<file path="config.mk">
export PLATFORM = asap7
export DESIGN_NAME = regfile_wb_arbiter
export DESIGN_NICKNAME = d
export VERILOG_FILES = /design/src/rtl/regfile_wb_arbiter.sv
export SDC_FILE = /design/constraint.sdc
export NUM_CORES = 1
export LEC_CHECK = 0
export BUFFER_PORTS_ARGS = -buffer_cell BUFx4_ASAP7_75t_R
export CAP_MARGIN = 20
export CORE_ASPECT_RATIO = 0.5
export CORE_MARGIN = 1.5
export CORE_UTILIZATION = 30
export CORNER = WC
export CTS_CLUSTER_SIZE = 12
export DETAILED_ROUTE_END_ITERATION = 6
export PLACE_DENSITY_LB_ADDON = 0.08
export REMOVE_ABC_BUFFERS = 1
export SLEW_MARGIN = 20
export SYNTH_ARGS = -nofsm -noshare
export SYNTH_HDL_FRONTEND = slang
export SYNTH_SLANG_ARGS = --single-unit
export TNS_END_PERCENT = 1
</file>
<file path="constraint.sdc">
# times in ps, capacitances in fF
create_clock -name clk -period 490 [get_ports clk]
set_input_delay 24.5 -clock clk [delete_from_list [all_inputs] [get_ports clk]]
set_output_delay 24.5 -clock clk [all_outputs]
set_load 1 [all_outputs]
</file>
<file path="src/rtl/regfile_wb_arbiter.sv">
// rtl/regfile_wb_arbiter.sv - register-file write port shared by pipeline WB (A) and a queued multi-cycle unit (B)
// A wins by default; a saturating starvation counter forces the B FIFO head through.
module regfile_wb_arbiter #(
  parameter int DEPTH        = 2,
  parameter int STARVE_LIMIT = 4
) (
  input  logic                    clk,
  input  logic                    rst,
  input  logic                    a_valid,
  output logic                    a_ready,
  input  logic [4:0]              a_reg,
  input  logic [31:0]             a_data,
  input  logic                    b_valid,
  output logic                    b_ready,
  input  logic [4:0]              b_reg,
  input  logic [31:0]             b_data,
  output logic                    EnableWrite,
  output logic [4:0]              write_reg,
  output logic [31:0]             write_data,
  output logic [$clog2(DEPTH):0]  fifo_count
);

  localparam int CW = $clog2(DEPTH) + 1;
  localparam int PW = $clog2(DEPTH);
  localparam int SW = $clog2(STARVE_LIMIT + 1);
  localparam logic [CW-1:0] FULL_CNT   = CW'(DEPTH);
  localparam logic [SW-1:0] STARVE_MAX = SW'(STARVE_LIMIT);

  logic [36:0]   mem_q [DEPTH];
  logic [PW-1:0] rd_ptr_q, rd_ptr_d, wr_ptr_q, wr_ptr_d;
  logic [CW-1:0] count_q, count_d;
  logic [SW-1:0] starve_q, starve_d;
  logic          we_q, we_d;
  logic [4:0]    wreg_q, wreg_d;
  logic [31:0]   wdata_q, wdata_d;

  logic        empty, full, force_b, grant_a, grant_b, push;
  logic [36:0] head;
  logic [4:0]  sel_reg;
  logic [31:0] sel_data;

  always_comb begin
    empty    = (count_q == '0);
    full     = (count_q == FULL_CNT);
    force_b  = !empty && (starve_q == STARVE_MAX);
    a_ready  = !rst && !force_b;
    b_ready  = !rst && !full;
    grant_a  = a_ready && a_valid;
    grant_b  = !rst && !empty && (force_b || !a_valid);
    push     = b_valid && b_ready;
    head     = mem_q[rd_ptr_q];
    sel_reg  = grant_a ? a_reg  : head[36:32];
    sel_data = grant_a ? a_data : head[31:0];

    // Writes to r0 are consumed but never reach the register file.
    we_d    = (grant_a || grant_b) && (sel_reg != 5'd0);
    wreg_d  = we_d ? sel_reg  : wreg_q;
    wdata_d = we_d ? sel_data : wdata_q;

    rd_ptr_d = grant_b ? rd_ptr_q + PW'(1) : rd_ptr_q;
    wr_ptr_d = push    ? wr_ptr_q + PW'(1) : wr_ptr_q;
    count_d  = count_q;
    if (push && !grant_b)      count_d = count_q + CW'(1);
    else if (!push && grant_b) count_d = count_q - CW'(1);

    starve_d = starve_q;
    if (empty || grant_b)                        starve_d = '0;
    else if (grant_a && starve_q != STARVE_MAX)  starve_d = starve_q + SW'(1);
  end

  always_ff @(posedge clk) begin
    if (rst) begin
      rd_ptr_q <= '0;
      wr_ptr_q <= '0;
      count_q  <= '0;
      starve_q <= '0;
      we_q     <= 1'b0;
      wreg_q   <= '0;
      wdata_q  <= '0;
    end else begin
      rd_ptr_q <= rd_ptr_d;
      wr_ptr_q <= wr_ptr_d;
      count_q  <= count_d;
      starve_q <= starve_d;
      we_q     <= we_d;
      wreg_q   <= wreg_d;
      wdata_q  <= wdata_d;
    end
  end

  always_ff @(posedge clk) begin
    if (push) mem_q[wr_ptr_q] <= {b_reg, b_data};
  end

  assign EnableWrite = we_q;
  assign write_reg   = wreg_q;
  assign write_data  = wdata_q;
  assign fifo_count  = count_q;

endmodule

</file>
Word-level counts from Yosys, hierarchy flattened
Memories as Yosys holds them, arrays and structs flattened. A register that Yosys moved wholly into a read port is not among the register bits.
Cells that the tools add are included.

storage, ports and cells
  bits in writable memories = 74
  output and inout port bits = 42
  word-level logic and storage cells = 49
  memories = 1
  input bits = 78
  bits in registers = 45

memories
  name   words  width  rd ports  clocked after memory_dff  write ports  RTL line  source
  mem_q  2      37     1         1                         1            29        logic [36:0] mem_q [DEPTH];

operators by class
  mux-type cells = 8
  equality and inequality tests = 3
  reductions and logical operators = 25
  add/sub/neg operators = 5

operator list
  operator                                                             count
  32-bit 2-to-1 mux                                                    1
  1-bit logical AND                                                    11
  1-bit zero test                                                      7
  5-bit 2-to-1 mux                                                     1
  5-bit nonzero test                                                   1
  1-bit 2-to-1 mux                                                     4
  2-bit 2-to-1 mux                                                     2
  3-bit by 1-bit adder with 3-bit output (second input constant)       1
  3-bit == test (second input constant)                                1
  1-bit logical OR                                                     3
  3-bit != test (second input constant)                                1
  1-bit adder (second input constant)                                  2
  2-bit by 1-bit adder with 2-bit output (second input constant)       1
  2-bit == test (second input constant)                                1
  2-bit zero test                                                      1
  2-bit nonzero test                                                   1
  2-bit OR reduction                                                   1
  2-bit by 1-bit subtractor with 2-bit output (second input constant)  1

Depth between registers and ports, before layout
Gate-level depths: netlist of run 1.

  depth in word-level cells = 9
  depth in mapped cells = 7
  depth with buffers taken out = 5

Worst setup path before layout of run 1
OpenSTA, ideal clock, no wires.

  path kind = register -> register
  from = reg count_q[1], in the netlist fifo_count[1]
  to = reg wdata_q[5], in the netlist write_data[5]
  setup slack = 70.9 ps
  clock period less this slack = 419.1 ps
  arrival = 389.4 ps
  required time = 460.2 ps
  cell stages (with the launch flop) = 8
  setup time = 29.8 ps
  path through = DFFHQNx1 -> NAND2x2 -> AND4x2 -> OA31x2 -> NAND2x2 -> BUFx6f -> BUFx12f -> AOI211x1

between the ends
  longest elaborated chain between the ends = 9
  elaborated cells between the ends (all ways) = 14

ends and longest elaborated chain
  what                    RTL line  source
  start, declared         31        logic [CW-1:0] count_q, count_d;
  start signal, assigned  83        count_q <= count_d;
  2-bit zero test (*)     43        empty = (count_q == '0);
  1-bit zero test (*)     45, 49
  1-bit logical AND       45        force_b = !empty && (starve_q == STARVE_MAX);
  1-bit zero test         46        a_ready = !rst && !force_b;
  1-bit logical AND       46
  1-bit logical AND       48        grant_a = a_ready && a_valid;
  5-bit 2-to-1 mux        52        sel_reg = grant_a ? a_reg : head[36:32];
  5-bit nonzero test      56        we_d = (grant_a || grant_b) && (sel_reg != 5'd0);
  1-bit logical AND       56
  end signal, assigned    87        wdata_q <= wdata_d;
  end, declared           35        logic [31:0] wdata_q, wdata_d;

Mark *: on every way between the ends. The rest lies on a longest branch, timed or not.
A chain may end at the register's enable or synchronous reset.

Worst setup path in the final report of run 1
  from = reg count_q[1], in the netlist fifo_count[1]
  to = reg wdata_q[12], in the netlist write_data[12]

Same word-level chain as after synthesis.

==> results of run 1 <==
[layer usage]
metal / up-vias / global-route usage [%] / part of all wire [%]
M7: - / 0 / 0
M6: 0 / 0 / 0
M5: 0 / 3.182 / 6.1
M4: 119 / 1.900 / 4.9
M3: 262 / 12.69 / 45
M2: 3536 / 15.43 / 44
M1: 2531 / - / -
[cells by family after synthesis]
logic type | count (synthesis)
buffers and inverters | 132
xor gates and xnor gates | 3
AOI/OAI and AO/OA | 162
and+or+nand+nor | 210
DFF | 120
[cell usage after synthesis (2+ instances only)]
master and count:
DFFHQNx1_ASAP7_75t_R 120, INVx1_ASAP7_75t_R 79, NAND2x1_ASAP7_75t_R 44, AO21x1_ASAP7_75t_R 43
AND2x2_ASAP7_75t_R 41, NOR2x1_ASAP7_75t_R 41, OA21x2_ASAP7_75t_R 41, BUFx2_ASAP7_75t_R 40
OR3x1_ASAP7_75t_R 36, AND4x1_ASAP7_75t_R 35, AOI211x1_ASAP7_75t_R 35, AO221x1_ASAP7_75t_R 34
BUFx3_ASAP7_75t_R 8, AND3x1_ASAP7_75t_R 6, AO33x2_ASAP7_75t_R 2, BUFx12f_ASAP7_75t_R 2
INVx2_ASAP7_75t_R 2, NAND2x2_ASAP7_75t_R 2, OA211x2_ASAP7_75t_R 2, XNOR2x2_ASAP7_75t_R 2
[critical path: cells and delay by family (launching register included)]
kind / cells / cell delay [ps]
AOI/OAI and AO/OA: 2 / 72
and+or+nand+nor: 3 / 174
DFF: 1 / 109
buffers and inverters: 1 / 87
[per-stage QoR]
stage	power, mW	utilization (%)	instances	hold slack (ps)
after global routing	0.8684	39.68	911	2.661
final	0.8404	39.68	911	6.558
after floorplan	0.4550	-	576	17.50
after CTS	0.8471	39.68	911	3.977
after detailed placement	0.5077	34.97	801	76.68
after global placement	0.5077	34.97	801	76.23
[worst max path at each step]
stage | start | to | slack [ps] | cells past startpoint
finish | fifo_count[1] | write_data[12] | 24 | 6
global route | fifo_count[1] | write_data[15] | 8 | 6
CTS | fifo_count[1] | write_data[20] | 25 | 6
detailed placement | fifo_count[1] | write_data[20] | 32 | 6
global placement | fifo_count[1] | write_data[14] | 37 | 6
floorplan | flip-flop | write_data[0] | -263 | 5
[final cells by class]
class	instances	area (µm²)	area share (%)
clock buffers	29	6.926	6.414
inverters	81	3.587	3.322
multi-input cells	375	39.99	37.04
flip-flops and latches	120	35.01	32.42
well taps	86	2.508	2.322
repair buffers	220	19.96	18.49
[power groups by stage]
stage	combinational, mW	clock (mW)	sequential (mW)
finish	0.178	0.331	0.331
global route	0.189	0.346	0.334
CTS	0.180	0.336	0.331
detailed placement	0.171	0	0.337
global placement	0.170	0	0.337
floorplan	0.121	0	0.334
==> impl_metrics.ini, run 1 <==
[floorplan]
die_h_um = 14.75
die_x_um = 26.50
row_count = 43
die-area_um2 = 390.9
initial_utilization_pct = 30.45
pin_count = 120
core_area_um2 = 272.1

[global_routing]
grt_max_degree = 45
grt_pass1_wl_mm = 3.269
grt_pass1_vias = 6348
grtUsageTotal_pct = 6.780
overflow = 0

[route]
dr_vias = 6448
post_drt_wl_per_cell_um = 2.350
wirelength_mm = 2.141
detail_route.vias_per_cell = 7.078
wirelength_m2_um = 940
m3_length_um = 964
drc = 0
detailedRoute.firstPassIterationCount = 4
detail-route-antenna-nets = 0
initialDrtViolationCount = 130
routed-wl-m4_um = 105

[logic_synthesis]
synthesized_area_fraction_occupied_by_adder_cells_pct = 0
main_combinational_cell_family_by_area_after_synthesis = compound AO/OA/AOI/OAI gates
yosys-top-cells-area = DFFHQNx1_ASAP7_75t_R, AOI211x1_ASAP7_75t_R, AO221x1_ASAP7_75t_R
share_of_the_synthesized_area_in_the_top_cell_type_pct = 42.24
synth_largest_area_cell = DFFHQNx1_ASAP7_75t_R
synthCells = 627
synth_area_per_cell_um2 = 0.1321
syn_area_um2 = 82.84
yosys_warnings = 1
synth-simple-area-share_pct = 23.13
synthXorXnorAreaFrac_pct = 0.5808
async_flop_share_pct = 0
seq_area_frac_synth_pct = 42.24
synth_unique_cells = 32
synth_compound_area_share_pct = 24.57
postSynth.topFlopCell = DFFHQNx1_ASAP7_75t_R
synth_seq_cells = 120

[power]
ir_drop_mv = 2.545
clock_power_share_pct = 39.4
power.internal_mw = 0.6383
p_leak_nw = 1362
combPwrFrac_pct = 21.2
seq_power_share_pct = 39.4
power_density_nw_per_um2 = 7783
power_switching_mw = 0.2007
power_switching_share_pct = 23.88

[timing]
finalMaxSlewViolations = 0
layout_worst_path_cycle_share_pct = 95.20
period_needed_ps = 466.5
unrepaired_setup_endpoints_after_global_routing = no
setup_violations = 0
slew_headroom_pct = 31.24
finalWorstSetupSlack_ps = 23.51
fin_skew_ps = 8.716
worstMarginPinSlew_ps = 220.0
final.setup.tns_ps = 0
final-hold-violation-count = 0
max_clock_freq_mhz = 2144

[setup_path]
regToRegEndpoint = write_data[12]
cp_data_required_time_ps = 586
regToRegStartpoint = fifo_count[1]
startpoint_type = flip-flop
cpPeakStageDelay_ps = 109
timing.critical_path.slowest_stage_cell = DFFHQNx1_ASAP7_75t_R
critical_path.endpoint_type = flip-flop
regToRegSetupSlack_ps = 24
critical_path.max_fanout = 34
path_cells = NAND2x2 -> AND4x2 -> OA31x2 -> BUFx3 -> AND4x1 -> AOI211x1
number_of_cells_traversed_by_the_worst_register_to_register_path = 6
worst_ep_arrival_time_ps = 562
critPathKind = flip-flop to flip-flop

[clock_network]
latest_clock_arrival_within_the_worst_skew_pair_ps = 112
holdBufCountCts = 81
post_cts.repair.setup_buffers = 0
ctsLongestPathBuffers = 2
ctsRootBufferMaster = BUFx8_ASAP7_75t_R
tritoncts = done
cts_buffers = 17
cts_htree_levels = 4
post_cts_resize_count = 0
clock-sinks = 120
cts.clk_slew.worst_paths_ps = 17

[worst_hold_path]
hp-start = b_reg[4]
hold_end = mem_q[1][36]
min_path_type = input port to flip-flop
hold_path_depth = 4

[finish]
area_growth_pct = 30.34
layout-drive-gt1-share_pct = 42.18
final_area_um2 = 108.0
nets_finish = 893
num_antenna_cells = 0
largest_register_ff_count = 74
layout.cells.most_common_list = DFFHQNx1_ASAP7_75t_R, BUFx4_ASAP7_75t_R, BUFx2_ASAP7_75t_R
filler_cell_count_in_the_final_layout = 1412

[run]
max_cap_viol_count = 0

[status]
status = complete, no violations

[placement]
gpl.final_weighted_congestion = 0.5292
buffer_ports.inserted = 119
post-dp-hpwl_mm = 1.346
placed_area_um2 = 95.15
detailedPlace.worstSlack_ps = 32.32
Power figures use the tool's default switching activity.
==> run 2, diff against run 1 <==
CELL_PAD_IN_SITES_DETAIL_PLACEMENT = 1   (was unset)
CELL_PAD_IN_SITES_GLOBAL_PLACEMENT = 1   (was unset)
==> run 2 against run 1 <==
- register-to-register slack got worse by 2 ps
- sequential power hardly changed
- critical path type unchanged
- via count is 0.70% lower
- utilization up 0.20 points
- non-clock buffer count increased by 7
==> impl_metrics.ini, run 2 (synthesized netlist as in run 1, its figures left out) <==
[route]
post_drt_wl_per_cell_um = 2.392
m3_length_um = 952
wirelength_mm = 2.201
detail-route-antenna-nets = 0
initialDrtViolationCount = 102
drc = 0
wirelength_m2_mm = 1.007
detail_route.vias_per_cell = 6.960
dr_vias = 6403
routed-wl-m4_um = 117
detailedRoute.firstPassIterationCount = 4

[floorplan]
die-area_um2 = 390.9
row_count = 43
pin_count = 120
die_x_um = 26.50
core_area_um2 = 272.1
die_h_um = 14.75
initial_utilization_pct = 30.45

[finish]
nets_finish = 900
finalCoreUtilization_pct = 39.88
num_antenna_cells = 0
filler_cell_count_in_the_final_layout = 1663
layout.cells.most_common_list = DFFHQNx1_ASAP7_75t_R, BUFx4_ASAP7_75t_R, BUFx2_ASAP7_75t_R
layout-drive-gt1-share_pct = 42.81
largest_register_ff_count = 74
final-instance-count-excl-fill = 920
area_growth_pct = 30.99

[worst_hold_path]
min_path_type = input port to flip-flop
hold_end = mem_q[1][36]
hold_path_depth = 4
hp-start = b_reg[4]

[power]
ir_drop_mv = 2.553
power_density_nw_per_um2 = 7701
p_leak_nw = 1372
combPwrFrac_pct = 21.6
power_switching_mw = 0.2020
power_switching_share_pct = 24.17
fin_total_pwr_mw = 0.8357
seq_power_share_pct = 39.6
clock_power_share_pct = 38.8
power.internal_mw = 0.6323

[setup_path]
critical_path.max_fanout = 34
cpLargestDelayFamily = simple AND/OR/NAND/NOR gates
regToRegEndpoint = write_data[15]
startpoint_type = flip-flop
worst_ep_arrival_time_ps = 563
cp_data_required_time_ps = 584
critical_path.endpoint_type = flip-flop
regToRegStartpoint = fifo_count[1]
buffers_and_inverters_on_the_worst_path = 2
number_of_cells_traversed_by_the_worst_register_to_register_path = 7
regToRegSetupSlack_ps = 21
critPathKind = flip-flop to flip-flop
path_cells = BUFx3 -> NAND2x2 -> AND4x2 -> OA31x2 -> BUFx3 -> AND4x1 -> AOI211x1
timing.critical_path.slowest_stage_cell = BUFx3_ASAP7_75t_R
crit_top_cell = BUFx3_ASAP7_75t_R
cpPeakStageDelay_ps = 87

[timing]
unrepaired_setup_endpoints_after_global_routing = no
period_needed_ps = 468.7
worstMarginPinSlew_ps = 214.4
fin_skew_ps = 8.860
max_clock_freq_mhz = 2133
final.hold.worst_slack_ps = 5.908
layout_worst_path_cycle_share_pct = 95.66
finalMaxSlewViolations = 0
slew_headroom_pct = 33.00
final-hold-violation-count = 0
setup_violations = 0

[clock_network]
ctsRootBufferMaster = BUFx8_ASAP7_75t_R
latest_clock_arrival_within_the_worst_skew_pair_ps = 113
cts_htree_levels = 4
tritoncts = done
clock-sinks = 120
ctsLongestPathBuffers = 2
cts_buffers = 17
cts.clk_slew.worst_paths_ps = 17

[global_routing]
grt_pass1_vias = 6470
grtUsageTotal_pct = 6.989
grt_max_degree = 35
overflow = 0
grt_pass1_wl_mm = 3.380

[status]
status = complete, no violations

[placement]
buffer_ports.inserted = 119
place_inst = 804
gpl.final_weighted_congestion = 0.5285
post-dp-hpwl_mm = 1.470

[run]
max_cap_viol_count = 0
run 2: cell types whose count changed in the layout (fill, tap and decap cells not counted), sizes merged:
| cell | change |
|---|---|
| BUF | +9 |
run 2: cell type report:
type                            count  area, µm²  area share [%]
Timing Repair Buffer              227      20.57           18.96
Inverter                           81      3.587           3.305
Sequential cell                   120      35.01           32.26
Clock buffer                       31      6.853           6.315
Tap cell                           86      2.508           2.311
Multi-Input combinational cell    375      39.99           36.85
run 2: what timing repair did:
| action | 4_1_cts | 5_1_grt |
|---|---|---|
| gates resized for setup | 1 | 0 |
| hold buffers | 83 | 0 |
| setup buffers | 1 | 1 |
| endpoints found under the setup margin | 1 | 1 |
| gates cloned | 0 | 0 |
| hold endpoints to repair | 81 | 0 |
run 2: power groups by stage:
| stage | Combinational, mW | Clock [mW] | Sequential [mW] |
|---|---|---|---|
| floorplan | 0.121 | 0 | 0.334 |
| global placement | 0.171 | 0 | 0.337 |
| detailed placement | 0.172 | 0 | 0.337 |
| CTS | 0.182 | 0.330 | 0.331 |
| global route | 0.191 | 0.340 | 0.334 |
| finish | 0.180 | 0.325 | 0.331 |
run 2: worst reg2reg max path, stage by stage (launching register included):
cell	delay [ps]
DFFHQNx1_ASAP7_75t_R	85
BUFx3_ASAP7_75t_R	39
NAND2x2_ASAP7_75t_R	23
AND4x2_ASAP7_75t_R	59
OA31x2_ASAP7_75t_R	53
BUFx3_ASAP7_75t_R	87
AND4x1_ASAP7_75t_R	84
AOI211x1_ASAP7_75t_R	20
run 2: stage by stage:
step | setup TNS, ps | cell area (µm²) | setup slack, ps
global placement | 0 | 95.43 | 36.88
floorplan | -19473 | 78.56 | -262.9
global route | 0 | 108.5 | 5.725
CTS | 0 | 108.4 | 2.389
finish | 0 | 108.5 | 21.26
detailed placement | 0 | 95.43 | 35.08
run 2: worst max path at each step:
stage	from	end	slack, ps	depth (start not counted)
floorplan	flip-flop	write_data[0]	-263	5
global placement	fifo_count[0]	write_data[11]	37	6
detailed placement	rst	write_data[16]	35	7
CTS	fifo_count[1]	a_ready	2	5
global route	starve_q[1]	a_ready	6	5
finish	fifo_count[1]	write_data[15]	21	7
run 2: routing by layer:
metal  part of all wire [%]  track usage (%)
M2                       46            16.11
M3                       43            12.90
M4                      5.3            2.323
M5                      5.6            2.884
M6                        0                0
M7                        0                0
